**src/rtl/motor_step_gen.sv**
```systemverilog
// motor_step_gen: STEP/DIR/ENA generator for a stepper driver.
// Trapezoidal speed profile, DIR-to-STEP setup delay, step counter.
//
// Ports:
//   CLK      system clock
//   RST      asynchronous, active-high reset
//   dir      requested direction (1=FW, 0=BW)
//   en       run request
//   STEP     registered step pulse
//   MOT_DIR  registered direction to driver
//   MOT_EN   registered driver enable
//   busy     high whenever the FSM is not idle
//   step_cnt steps issued since reset, wraps at 0xFFFF
module motor_step_gen #(
  parameter int CW        = 16,
  parameter int PER_MAX   = 1000,
  parameter int PER_MIN   = 200,
  parameter int PER_STEP  = 50,
  parameter int PULSE_W   = 10,
  parameter int SETUP_CYC = 20
) (
  input  logic        CLK,
  input  logic        RST,
  input  logic        dir,
  input  logic        en,
  output logic        STEP,
  output logic        MOT_DIR,
  output logic        MOT_EN,
  output logic        busy,
  output logic [15:0] step_cnt
);

  typedef enum logic [2:0] {
    S_IDLE,
    S_SETUP,
    S_RUN_UP,
    S_CRUISE,
    S_RUN_DN
  } state_t;

  localparam logic [CW-1:0] PMAX_C  = CW'(PER_MAX);
  localparam logic [CW-1:0] PW_C    = CW'(PULSE_W);
  localparam logic [CW-1:0] SCYC_C  = CW'(SETUP_CYC);
  localparam logic [CW:0]   PMAX_W  = (CW+1)'(PER_MAX);
  localparam logic [CW:0]   PMIN_W  = (CW+1)'(PER_MIN);
  localparam logic [CW:0]   PSTEP_W = (CW+1)'(PER_STEP);

  state_t        state_q;
  logic [CW-1:0] period_q;
  logic [CW-1:0] pcnt_q;
  logic [CW-1:0] scnt_q;
  logic [15:0]   step_cnt_q;
  logic          step_q;
  logic          dir_q;
  logic          en_q;

  logic [CW:0]   per_slow_d;
  logic [CW:0]   per_fast_d;
  logic [CW-1:0] pcnt_nx_d;
  logic          per_end;
  logic          slow_stop;
  logic          stop_req;

  assign STEP     = step_q;
  assign MOT_DIR  = dir_q;
  assign MOT_EN   = en_q;
  assign step_cnt = step_cnt_q;
  assign busy     = (state_q != S_IDLE);

  // Ramp math is one bit wider than the period so neither
  // the add nor the subtract can wrap.
  assign per_slow_d = {1'b0, period_q} + PSTEP_W;
  assign per_fast_d =
    ({1'b0, period_q} >= (PMIN_W + PSTEP_W)) ?
    ({1'b0, period_q} - PSTEP_W) : PMIN_W;

  assign pcnt_nx_d = pcnt_q + 1'b1;
  assign per_end   = (pcnt_q == (period_q - 1'b1));
  assign slow_stop = (per_slow_d >= PMAX_W);
  assign stop_req  = !en || (dir != dir_q);

  always_ff @(posedge CLK or posedge RST) begin
    if (RST) begin
      state_q    <= S_IDLE;
      period_q   <= PMAX_C;
      pcnt_q     <= '0;
      scnt_q     <= '0;
      step_cnt_q <= '0;
      step_q     <= 1'b0;
      dir_q      <= 1'b1;
      en_q       <= 1'b0;
    end else begin
      unique case (state_q)
        S_IDLE: begin
          step_q <= 1'b0;
          en_q   <= 1'b0;
          // Direction is only ever latched here, so the
          // driver never sees DIR move while enabled.
          if (en) begin
            dir_q   <= dir;
            en_q    <= 1'b1;
            scnt_q  <= SCYC_C - 1'b1;
            state_q <= S_SETUP;
          end
        end

        S_SETUP: begin
          if (!en) begin
            en_q    <= 1'b0;
            state_q <= S_IDLE;
          end else if (scnt_q == '0) begin
            // First step of the run rises on this edge.
            period_q   <= PMAX_C;
            pcnt_q     <= '0;
            step_q     <= 1'b1;
            step_cnt_q <= step_cnt_q + 16'd1;
            state_q    <= S_RUN_UP;
          end else begin
            scnt_q <= scnt_q - 1'b1;
          end
        end

        S_RUN_UP, S_CRUISE, S_RUN_DN: begin
          if (!per_end) begin
            pcnt_q <= pcnt_nx_d;
            step_q <= (pcnt_nx_d < PW_C);
          end else if ((state_q == S_RUN_DN) || stop_req) begin
            // Stop/reverse requests are only acted on at the
            // period boundary, so a step is never cut short.
            if (slow_stop) begin
              pcnt_q  <= '0;
              step_q  <= 1'b0;
              en_q    <= 1'b0;
              state_q <= S_IDLE;
            end else begin
              period_q   <= per_slow_d[CW-1:0];
              pcnt_q     <= '0;
              step_q     <= 1'b1;
              step_cnt_q <= step_cnt_q + 16'd1;
              state_q    <= S_RUN_DN;
            end
          end else if (state_q == S_RUN_UP) begin
            period_q   <= per_fast_d[CW-1:0];
            pcnt_q     <= '0;
            step_q     <= 1'b1;
            step_cnt_q <= step_cnt_q + 16'd1;
            if (per_fast_d == PMIN_W) begin
              state_q <= S_CRUISE;
            end
          end else begin
            pcnt_q     <= '0;
            step_q     <= 1'b1;
            step_cnt_q <= step_cnt_q + 16'd1;
          end
        end

        default: begin
          step_q  <= 1'b0;
          en_q    <= 1'b0;
          state_q <= S_IDLE;
        end
      endcase
    end
  end

endmodule
```
**config.mk**
```make
export PLATFORM = ihp-sg13g2
export DESIGN_NAME = motor_step_gen
export DESIGN_NICKNAME = d
export VERILOG_FILES = /design/src/rtl/motor_step_gen.sv
export SDC_FILE = /design/constraint.sdc
export NUM_CORES = 1
export LEC_CHECK = 0
export ABC_AREA = 1
export ABC_CLOCK_PERIOD_IN_PS = 4950
export BUFFER_PORTS_ARGS = -buffer_cell sg13g2_buf_1
export CAP_MARGIN = 20
export CORE_AREA = 24 24 149 152
export CTS_CLUSTER_DIAMETER = 40
export CTS_CLUSTER_SIZE = 6
export DETAILED_ROUTE_END_ITERATION = 8
export DIE_AREA = 0 0 173 176
export PLACE_DENSITY = 0.74
export SETUP_SLACK_MARGIN = 0.5
export SLEW_MARGIN = 20
export SYNTH_ARGS = -nofsm -noshare
export SYNTH_HDL_FRONTEND = slang
export SYNTH_SLANG_ARGS = --single-unit
```
**constraint.sdc**
```tcl
create_clock -name CLK -period 4.95 [get_ports CLK]
set_input_delay 0.99 -clock CLK [delete_from_list [all_inputs] [get_ports CLK]]
set_output_delay 0.99 -clock CLK [all_outputs]
set_load 0.1 [all_outputs]
```
### Yosys cells after proc, flatten, opt, wreduce, memory -nomap -nowiden

Index checks and enable logic that the tools add are counted.

* eq/ne operators: 19
* reduce and logical (&&, ||, !) cells: 17
* multiplexer cells: 43
* add/sub/neg operators: 6
* $lt $le $gt $ge: 3

Operators with widths (count)
* 16-bit 2-to-1 mux: 17
* 16-bit case mux with 2 select lines: 4
* 16-bit by 1-bit adder with 16-bit output, second input constant: 2
* 16-bit by 1-bit subtractor with 16-bit output, second input constant: 2
* 3-bit 2-to-1 mux: 8
* 16-bit by 6-bit adder with 17-bit output, second input constant: 1
* 17-bit by 8-bit == test with 1-bit output, second input constant: 1
* 17-bit by 10-bit >= comparator with 1-bit output, second input constant: 1
* 17-bit 2-to-1 mux: 1
* 16-bit by 6-bit subtractor with 17-bit output, second input constant: 1
* 16-bit == test: 1
* 16-bit by 8-bit >= comparator with 1-bit output, second input constant: 1
* 16-bit logical NOT: 1
* 16-bit by 4-bit < comparator with 1-bit output, second input constant: 1
* 2-bit != test, second input constant: 8
* 3-bit != test, second input constant: 4
* 1-bit 2-to-1 mux: 10
* 5-bit AND reduction: 2
* 3-bit case mux with 3 select lines: 1
* 4-bit AND reduction: 2
* 3-bit by 2-bit == test with 1-bit output, second input constant: 2
* 6-bit AND reduction: 1
* 2-bit AND reduction: 2
* 2-bit nonzero test: 2
* 11 further kinds: 12

* bits of input ports: 4
* logic and storage cells: 96
* register bits after elaboration: 70
* output and inout port bits: 20

### Depth between registers and ports, before layout

Gate-level depths: netlist of run 1.

* word-level depth: 8
* mapped depth: 21
* gate-level depth less buffers: 18

### Least setup slack after synthesis of run 1

OpenSTA, ideal clock, no wires.

* path kind: flip-flop to flip-flop
* start: register step_cnt_q[0] (netlist: step_cnt[0])
* end: register step_cnt_q[15] (netlist: step_cnt[15])
* setup time: 129 ps
* buffers on the path: 0
* clock period less this slack: 2173 ps
* arrival: 2044 ps
* data required time: 4821 ps
* slack: 2777 ps
* stages on the path, launching flop included: 16
* cell sequence: dfrbpq_1 nand2_1 nor2_1 nand2_1 nor2_1 nand2_1 nor2_1 nand2_1 nor2_1 nand2_1 nor2_1 nand2_1 nor2_1 nand3_1 xor2_1 o21ai_1

* word-level cells in the longest chain between the ends: 5
* elaborated cells on any way between the ends: 7
* classes of those cells: 1 x add/sub; 6 x mux

RTL lines
* start, declared: RTL line 52 `logic [15:0] step_cnt_q;`
* start signal, assigned: RTL line 116 `step_cnt_q <= step_cnt_q + 16'd1;`
* start signal, assigned: RTL line 139 `step_cnt_q <= step_cnt_q + 16'd1;`
* start signal, assigned: RTL line 146 `step_cnt_q <= step_cnt_q + 16'd1;`
* 16-bit by 1-bit adder with 16-bit output (*)
* 16-bit 2-to-1 mux: RTL line 130 `if (slow_stop) begin`
* 16-bit 2-to-1 mux: RTL line 127 `end else if ((state_q == S_RUN_DN) || stop_req) begin`
* 16-bit 2-to-1 mux: RTL line 124 `if (!per_end) begin`
* 16-bit case mux with 2 select lines (*): RTL line 93 `unique case (state_q)`

Mark *: on every way between the ends. The rest lies on a longest branch, timed or not. The select of a mux whose other input is x is not followed.
A chain may end at the register's enable or synchronous reset.

### Final worst setup path of run 1

* start: register scnt_q[0]
* end: register period_q[0]

* word-level cells in the longest chain between the ends: 3

RTL lines
* start, declared: RTL line 51 `logic [CW-1:0] scnt_q;`
* start signal, assigned: RTL line 102 `scnt_q <= SCYC_C - 1'b1;`
* start signal, assigned: RTL line 119 `scnt_q <= scnt_q - 1'b1;`
* 16-bit logical NOT: RTL line 111 `end else if (scnt_q == '0) begin`
* 2-bit != test (no line)
* 6-bit AND reduction (no line)
* end signal, assigned: RTL line 136 `period_q <= per_slow_d[CW-1:0];`
* end signal, assigned: RTL line 143 `period_q <= per_fast_d[CW-1:0];`
* end, declared: RTL line 49 `logic [CW-1:0] period_q;`

Every way passes these cells.

==> results of run 1 <==
logic make-up (layout without fill, tap and decap cells):
group                  count (synthesis)  after routing  share of synthesized area
XOR/XNOR                              42             42                     0.0722
buffers and inverters                101            162                     0.0788
AND/OR/NAND/NOR                      337            337                      0.329
flip-flops                            70             70                      0.406
AO/OA/AOI/OAI                        103            103                      0.114
routing by layer:
layer	global-route usage	wire length, um	share of wire
Metal2	0.174	7970	0.53
Metal3	0.104	6540	0.44
Metal4	0	466	0.031
Metal5	0	0	0
area by class of cell:
type	instances	area, um^2
Sequential cell	70	3430
Inverter	78	425
Fill cell	845	6500
Multi-Input combinational cell	482	4350
Timing Repair Buffer	57	414
Clock buffer	17	392
Clock inverter	10	54.4
registers in the layout, indices dropped and copies added, names as in the netlist:
signal	count
MOT_EN	1
state_q	3
pcnt_q	16
MOT_DIR	1
scnt_q	16
step_cnt	16
STEP	1
period_q	16
cell usage in the layout, fill, tap and decap left out, drive strengths merged:
cell / count
nor4: 2
a221oi: 1
nor3: 13
a22oi: 5
nand3: 39
and3: 1
nor2: 59
xor2: 4
nand4: 25
buf: 74
nand2b: 12
o21ai: 80
inv: 88
a21oi: 14
nor2b: 3
nand2: 179
a21o: 3
nand3b: 2
xnor2: 38
dfrbpq: 70
and2: 2
power breakdown:
group	total, mW	switching (mW)	internal, mW
clock network	0.410	0.160	0.249
registers	1.04	0.0855	0.952
logic	0.942	0.685	0.257
per-stage QoR:
stage | hold WS [ns] | cells | setup WS, ns | cell area [um^2] | power (mW)
4_1_cts | 0.298 | 714 | 2.46 | 9060 | 2.40
5_1_grt | 0.312 | 714 | 2.13 | 9060 | 2.54
2_1_floorplan | 0.262 | 653 | 2.53 | 8450 | 1.82
3_5_place_dp | 0.286 | 687 | 2.39 | 8620 | 1.98
6_report | 0.295 | 714 | 2.39 | 9060 | 2.39
3_3_place_gp | 0.279 | 687 | 2.45 | 8620 | 1.95
how the worst max path moves through the flow:
stage                     start           to  slack [ns]  cells past startpoint
detailed placement           en  period_q[0]        2.39                     13
global route        period_q[1]  period_q[0]        2.13                     15
CTS                   scnt_q[0]  period_q[0]        2.46                     13
floorplan                   RST      MOT_DIR        2.53                      1
finish                scnt_q[0]  period_q[0]        2.39                     13
global placement             en  period_q[0]        2.45                     13
critical path, stage by stage, from the launching register on:
cell and delay [ns]:
dfrbpq_1 0.21, nor3_2 0.15, nand3_1 0.16, nor3_2 0.15, nand3_1 0.20, nor3_2 0.17, nand3_1 0.19, nor3_2 0.14
nand3_1 0.22, a21oi_2 0.19, nand3_1 0.31, buf_1 0.23, nor2b_1 0.09, nor2b_1 0.05
==> results.py, run 1 <==
metrics = {
    "clock_tree": {
        "clock_latency_ns": 0.34,
        "postCtsHoldBufs": 0,
        "clk_pin_slew_ns": 0.03,
        "cts_resized": 0,
        "numCtsBuffers": 17,
        "cts_buffer_depth": 2,
        "cts_num_sinks": 70,
        "h-tree-depth": 4,
        "cts_root_buffer": "buf_4",
        "cts_tree": "built",
        "postCtsSetupBuffers": 0,
    },
    "synthesis": {
        "synth.area.top_cells": "dfrbpq_1 41%, nand2_1 14%, o21ai_1 8.6%",
        "yosysSeqAreaShare": 0.406,
        "avgSynthCellArea_um2": 12.9,
        "ys.flop_type": "dfrbpq_1",
        "yosys.area.top_type": "dfrbpq_1",
        "netlist_instances": 653,
        "synth_top_area_frac": 0.406,
        "syn_area_um2": 8450,
        "ys_warn_count": 1,
        "yosys_register_bits": 70,
        "ys_top_cells_by_count": "167 x nand2_1, 80 x o21ai_1, 78 x inv_1, 70 x dfrbpq_1, 56 x nor2_1",
        "synth_most_common_cell": "nand2_1",
        "synth_nets": 657,
        "yosysUniqueCellTypes": 28,
    },
    "sta": {
        "setup_violations": 0,
        "fmax_mhz": 391,
        "slew_viol_final": 0,
        "period_share": 0.517,
        "drv_fanout": 1,
        "tightest_slew_ns": 0.433,
        "slew_headroom": 0.827,
        "rsz0062_at_grt": "false",
        "clock-skew-final_ns": 0.0122,
        "finalHoldViolCount": 0,
        "finalSetupTns_ns": 0,
        "min_period_ns": 2.56,
    },
    "detailed_routing": {
        "drt_first_pass_iters": 4,
        "routed_wl_um": 15000,
        "post_drt_wl_per_cell_um": 21.0,
        "vias": 4351,
        "ant_nets": 0,
        "drt_iter0_markers": 270,
        "route.detailed.drc": 0,
        "drt-vias-per-instance": 6.09,
    },
    "critical_path": {
        "rr_worst_depth": 13,
        "worstPathRequired_ns": 5.17,
        "r2r_end": "period_q[0]",
        "cp-start-kind": "register",
        "rrSetupSlack_ns": 2.39,
        "crit_arrival_ns": 2.78,
        "r2r_start": "scnt_q[0]",
        "crit_path_max_fanout": 7,
        "path_class": "register to register",
        "end_kind": "register",
    },
    "flow_run": {
        "maxCapViolations": 0,
    },
    "finish": {
        "utilization": 0.582,
        "final_nets": 710,
        "drive_gt1_frac": 0.0532,
        "syn2layout_area_growth_pct": 7.33,
        "diodes": 0,
    },
    "die": {
        "coreArea_um2": 15600,
        "start_util": 0.543,
        "dieArea_um2": 30400,
        "io_pins": 24,
        "die_h_um": 176,
        "num_tap_cells": 0,
        "die_w_um": 173,
        "row_count": 33,
    },
    "placement": {
        "portBuffers": 23,
        "dp_hpwl_um": 11600,
        "place_congestion": 0.491,
    },
    "grt": {
        "grt_start_max_net_pins": 17,
        "grt_pass1_vias": 4139,
        "antenna_found_initial": 0,
        "grt_usage": 0.0674,
        "gr-total-overflow": 0,
        "grt_pass1_wl_um": 24600,
    },
    "power": {
        "leakage_nw": 448,
        "powerDensity_nw_per_um2": 264,
        "vdd_drop_max_v": 0.00372,
    },
    "hold_path": {
        "holdPathStages": 2,
        "hold_start": "scnt_q[7]",
        "min_path_type": "register to register",
        "min_to": "scnt_q[7]",
    },
    "status": {
        "violations": "max-fanout violations",
        "status": "finished with violations",
    },
}
No activity file was read; power rests on OpenSTA's default activity.
==> run 2: changes to the inputs <==
- ABC_AREA: 1 -> 0
- ABC_CLOCK_PERIOD_IN_PS: 4950 -> 2130
- CORE_AREA: 24 24 149 152 -> 24 24 153 156
- DIE_AREA: 0 0 173 176 -> 0 0 177 180
- PLACE_DENSITY: 0.74 -> 0.76
- clock period: 4.95 -> 2.13 ns (I/O delays scaled with it)
==> results.py, run 2 <==
metrics = {
    "synthesis": {
        "yosysSeqAreaShare": 0.382,
        "yosys.area.top_type": "dfrbpq_1",
        "ys_top_cells_by_count": "70 x dfrbpq_1, 57 x o21ai_1, 52 x nand2_1, 45 x nor2_1, 37 x inv_1",
        "synth-simple-area-share": 0.284,
        "synth_most_common_cell": "dfrbpq_1",
        "ys.flop_type": "dfrbpq_1",
        "synth_nets": 622,
        "yosys_register_bits": 70,
        "synth-xor-area-share": 0.0517,
        "syn_area_um2": 8980,
        "ys_warn_count": 1,
        "synth_top_area_frac": 0.382,
        "synth_compound_area_frac": 0.152,
        "yosysUniqueCellTypes": 35,
        "avgSynthCellArea_um2": 14.5,
        "synth_comb_area_leader": "simple AND/OR/NAND/NOR gates",
        "synthMuxAreaShare": 0.0343,
        "synth.area.top_cells": "dfrbpq_1 38%, o21ai_1 5.8%, nand2_1 4.2%",
        "netlist_instances": 618,
    },
    "placement": {
        "place_congestion": 0.528,
        "pre_cts_ws_ns": 0.168,
        "portBuffers": 23,
        "dp_hpwl_um": 13000,
        "post_dp_cell_area_um2": 8960,
        "place_inst": 645,
    },
    "detailed_routing": {
        "drt-vias-per-instance": 6.81,
        "ant_nets": 0,
        "vias": 5017,
        "routed_wl_um": 18900,
        "drt_iter0_markers": 399,
        "route.detailed.drc": 0,
        "post_drt_wl_per_cell_um": 25.7,
        "drt_first_pass_iters": 5,
    },
    "sta": {
        "setup_violations": 0,
        "drv_fanout": 1,
        "slew_viol_final": 0,
        "rsz0062_at_grt": "true",
        "tightest_slew_ns": 0.431,
        "finalSetupTns_ns": 0,
        "slew_headroom": 0.828,
        "min_period_ns": 1.85,
        "clock-skew-final_ns": 0.00871,
        "period_share": 0.868,
        "whs_ns": 0.275,
        "fin_ws_ns": 0.281,
        "fmax_mhz": 541,
        "finalHoldViolCount": 0,
    },
    "finish": {
        "fin_area_um2": 10300,
        "layout.cells.non_filler": 737,
        "final_nets": 728,
        "diodes": 0,
        "drive_gt1_frac": 0.151,
        "mostFrequentLayoutCells": "113 x buf_1, 57 x o21ai_1, 54 x dfrbpq_1, 51 x nand2_1, 46 x inv_1",
        "syn2layout_area_growth_pct": 14.5,
        "utilization": 0.622,
        "final_common_cell": "buf_1",
        "num-fill-cells": 800,
    },
    "clock_tree": {
        "postCtsHoldBufs": 0,
        "cts_buffer_depth": 2,
        "clock_latency_ns": 0.34,
        "cts_root_buffer": "buf_4",
        "cts_num_sinks": 70,
        "clk_pin_slew_ns": 0.04,
        "cts_tree": "built",
        "numCtsBuffers": 17,
        "h-tree-depth": 4,
    },
    "grt": {
        "antenna_found_initial": 0,
        "grt_pass1_vias": 4716,
        "grt_start_max_net_pins": 17,
        "grt_pass1_wl_um": 30000,
        "grt_usage": 0.0792,
        "gr-total-overflow": 0,
    },
    "power": {
        "vdd_drop_max_v": 0.0145,
        "powerDensity_nw_per_um2": 603,
        "total_power_mw": 6.20,
        "leakage_nw": 459,
    },
    "critical_path": {
        "crit_path_max_fanout": 7,
        "end_kind": "register",
        "worstPathRequired_ns": 2.35,
        "rr_worst_depth": 11,
        "crit_arrival_ns": 2.07,
        "cp_cell_sequence": "nand2b_2 -> buf_1 -> nor4_2 -> and4_1 -> xnor2_1 -> buf_1 -> and4_1 -> a21oi_2 -> nor2_2 -> buf_8 -> mux2_1",
        "critPathSlowestCell": "and4_1",
        "rrSetupSlack_ns": 0.28,
        "r2r_end": "period_q[4]",
        "r2r_start": "period_q[0]",
        "path_class": "register to register",
        "cp-start-kind": "register",
        "cp_slowest_stage_delay_ns": 0.21,
    },
    "hold_path": {
        "holdPathStages": 1,
        "hold_start": "step_cnt[15]",
        "min_path_type": "register to register",
        "min_to": "step_cnt[15]",
    },
    "die": {
        "num_tap_cells": 0,
        "row_count": 34,
        "die_h_um": 180,
        "dieArea_um2": 31900,
        "coreArea_um2": 16500,
        "die_w_um": 177,
        "start_util": 0.543,
        "io_pins": 24,
    },
    "status": {
        "status": "finished with violations",
        "violations": "max-fanout violations",
    },
    "flow_run": {
        "maxCapViolations": 0,
    },
}
run 2: cell type report:
type	instances	area, um^2	share of cell area
Sequential cell	70	3460	0.336
Timing Repair Buffer	141	1260	0.123
Clock buffer	22	428	0.0416
Clock inverter	10	54.4	0.00529
Multi-Input combinational cell	457	4880	0.474
Inverter	37	203	0.0198
run 2: critical path, delay by kind of cell, from the launching register on:
kind / cells / cell delay, ns
AND/OR/NAND/NOR: 5 / 0.85
buffers and inverters: 3 / 0.31
flip-flops: 1 / 0.19
multiplexers: 1 / 0.16
AO/OA/AOI/OAI: 1 / 0.12
XOR/XNOR: 1 / 0.10
run 2: how the worst max path moves through the flow:
| stage | from | end | cells past startpoint |
|---|---|---|---|
| global route | period_q[1] | pcnt_q[5] | 13 |
| finish | period_q[0] | period_q[4] | 11 |
| floorplan | dir | period_q[1] | 9 |
| CTS | period_q[6] | state_q[2] | 12 |
| global placement | dir | state_q[2] | 9 |
| detailed placement | dir | period_q[13] | 11 |
run 2: cells by family after synthesis:
kind of cell / Yosys count
AO/OA/AOI/OAI: 134
XOR/XNOR: 32
buffers and inverters: 91
flip-flops: 70
multiplexers: 17
AND/OR/NAND/NOR: 274
run 2: timing repair:
action / 4_1_cts / 5_1_grt
gates resized for setup: 56 / 25
gates cloned: 0 / 0
pin swaps: 39 / 32
setup buffers: 42 / 18
setup endpoints to repair: 53 / 64
run 2: report_power, final:
group / switching (mW) / internal [mW]
combinational: 1.69 / 1.04
sequential: 0.231 / 2.22
clock: 0.408 / 0.607
total: 2.33 / 3.87
run 2: per-layer routing:
metal	wire length, um	part of all wire	vias to the layer above	GRT usage
Metal3	7890	0.42	265	0.116
Metal4	1350	0.071	16	0.00525
Metal5	33	0.0017	-	0
Metal1	-	-	2422	-
Metal2	9680	0.51	2314	0.205
==> run 3: changes to the inputs <==
--- a/config.mk
+++ b/config.mk
@@ -7,5 +7,5 @@
 export LEC_CHECK = 0
 export ABC_AREA = 0
-export ABC_CLOCK_PERIOD_IN_PS = 2130
+export ABC_CLOCK_PERIOD_IN_PS = 2230
 export BUFFER_PORTS_ARGS = -buffer_cell sg13g2_buf_1
 export CAP_MARGIN = 20
@@ -15,5 +15,5 @@
 export DETAILED_ROUTE_END_ITERATION = 8
 export DIE_AREA = 0 0 177 180
-export PLACE_DENSITY = 0.76
+export PLACE_DENSITY = 0.73
 export SETUP_SLACK_MARGIN = 0.5
 export SLEW_MARGIN = 20
==> constraint.sdc (replaced) <==
create_clock -name CLK -period 2.23 [get_ports CLK]
set_input_delay 0.5575 -clock CLK [delete_from_list [all_inputs] [get_ports CLK]]
set_output_delay 0.5575 -clock CLK [all_outputs]
set_load 0.1 [all_outputs]
==> results.py, run 3 (same netlist as run 2, synthesis figures left out) <==
metrics = {
    "sta": {
        "period_share": 0.827,
        "finalHoldViolCount": 0,
        "slew_viol_final": 0,
        "drv_fanout": 1,
        "tightest_slew_ns": 0.441,
        "slew_headroom": 0.824,
        "fmax_mhz": 542,
        "min_period_ns": 1.84,
        "finalSetupTns_ns": 0,
        "whs_ns": 0.278,
        "clock-skew-final_ns": 0.00781,
        "setup_violations": 0,
        "rsz0062_at_grt": "true",
        "fin_ws_ns": 0.386,
    },
    "flow_run": {
        "maxCapViolations": 0,
    },
    "die": {
        "coreArea_um2": 16500,
        "num_tap_cells": 0,
        "die_w_um": 177,
        "io_pins": 24,
        "row_count": 34,
        "dieArea_um2": 31900,
        "start_util": 0.543,
        "die_h_um": 180,
    },
    "clock_tree": {
        "numCtsBuffers": 17,
        "clk_pin_slew_ns": 0.03,
        "cts_num_sinks": 70,
        "cts_root_buffer": "buf_4",
        "clock_latency_ns": 0.34,
        "cts_buffer_depth": 2,
        "h-tree-depth": 4,
        "cts_tree": "built",
        "postCtsHoldBufs": 0,
    },
    "detailed_routing": {
        "post_drt_wl_per_cell_um": 25.6,
        "drt_first_pass_iters": 4,
        "ant_nets": 0,
        "drt-vias-per-instance": 6.70,
        "drt_iter0_markers": 337,
        "route.detailed.drc": 0,
        "vias": 4777,
        "routed_wl_um": 18300,
    },
    "grt": {
        "gr-total-overflow": 0,
        "grt_pass1_vias": 4604,
        "grt_usage": 0.0766,
        "grt_start_max_net_pins": 17,
        "antenna_found_initial": 0,
        "grt_pass1_wl_um": 29000,
    },
    "critical_path": {
        "end_kind": "register",
        "path_buf_inv": 2,
        "path_class": "register to register",
        "rrSetupSlack_ns": 0.39,
        "critPathSlowestCell": "nor4_2",
        "timing.critical_path.max_delay_family": "simple AND/OR/NAND/NOR gates",
        "worstPathRequired_ns": 2.45,
        "crit_path_max_fanout": 6,
        "crit_path_frequent_cell": "and4_1",
        "cp-start-kind": "register",
        "cp_cell_sequence": "nand4_1 -> nor4_2 -> buf_2 -> and4_1 -> xnor2_1 -> and4_1 -> a21oi_2 -> nor2_2 -> buf_8 -> mux2_1",
        "cp_slowest_stage_delay_ns": 0.21,
        "crit_arrival_ns": 2.06,
    },
    "placement": {
        "dp_hpwl_um": 13100,
        "place_congestion": 0.502,
        "portBuffers": 23,
        "pre_cts_ws_ns": 0.0784,
    },
    "hold_path": {
        "min_path_type": "register to register",
    },
    "status": {
        "status": "finished with violations",
        "violations": "max-fanout violations",
    },
    "finish": {
        "diodes": 0,
        "drive_gt1_frac": 0.143,
        "syn2layout_area_growth_pct": 13.3,
        "num-fill-cells": 870,
        "mostFrequentLayoutCells": "87 x buf_1, 60 x dfrbpq_1, 57 x o21ai_1, 52 x nand2_1, 46 x inv_1",
        "final_common_cell": "buf_1",
        "final_nets": 709,
        "utilization": 0.616,
    },
    "power": {
        "powerDensity_nw_per_um2": 573,
        "vdd_drop_max_v": 0.0141,
        "leakage_nw": 453,
    },
}
-- run 3: per-stage QoR --
stage | power, mW | cells | area, um^2
2_1_floorplan | 4.18 | 618 | 8980
3_3_place_gp | 4.45 | 646 | 8970
3_5_place_dp | 4.51 | 646 | 8970
4_1_cts | 5.65 | 707 | 9900
5_1_grt | 6.12 | 713 | 10200
6_report | 5.83 | 713 | 10200
-- run 3: final cells by class --
| type | instances | area, um^2 | area share |
|---|---|---|---|
| Clock buffer | 17 | 392 | 0.0385 |
| Clock inverter | 10 | 54.4 | 0.00535 |
| Sequential cell | 70 | 3450 | 0.339 |
| Inverter | 37 | 203 | 0.0200 |
| Timing Repair Buffer | 122 | 1230 | 0.121 |
| Multi-Input combinational cell | 457 | 4850 | 0.476 |
-- run 3: path summary, 6_finish.rpt --
| kind | end | startpoint | cells past startpoint |
|---|---|---|---|
| setup / recovery | period_q[4] | period_q[9] | 10 |
| hold / removal | step_cnt[15] | step_cnt[15] | 1 |
| max in group asynchronous | scnt_q[15] | RST | 4 |
| setup reg to reg | period_q[4] | period_q[9] | 10 |
| min in group asynchronous | step_cnt[13] | RST | 2 |
| hold reg to reg | step_cnt[15] | step_cnt[15] | 1 |
-- run 3: what timing repair did --
item,4_1_cts,5_1_grt
pin swaps,27,37
resized for setup,43,32
setup buffers,34,6
endpoints found under the setup margin,54,60
endpoints found under the hold margin,0,0
-- run 3: metal layers --
metal	global-route usage	wire, um	up-vias
Metal1	-	-	2375
Metal4	0.00263	1150	10
Metal3	0.118	7830	201
Metal5	0	62	-
Metal2	0.194	9210	2191
-- run 3: where the power goes --
| part | switching, mW | internal [mW] |
|---|---|---|
| Clock | 0.374 | 0.554 |
| Sequential | 0.225 | 2.12 |
| Combinational | 1.57 | 0.995 |
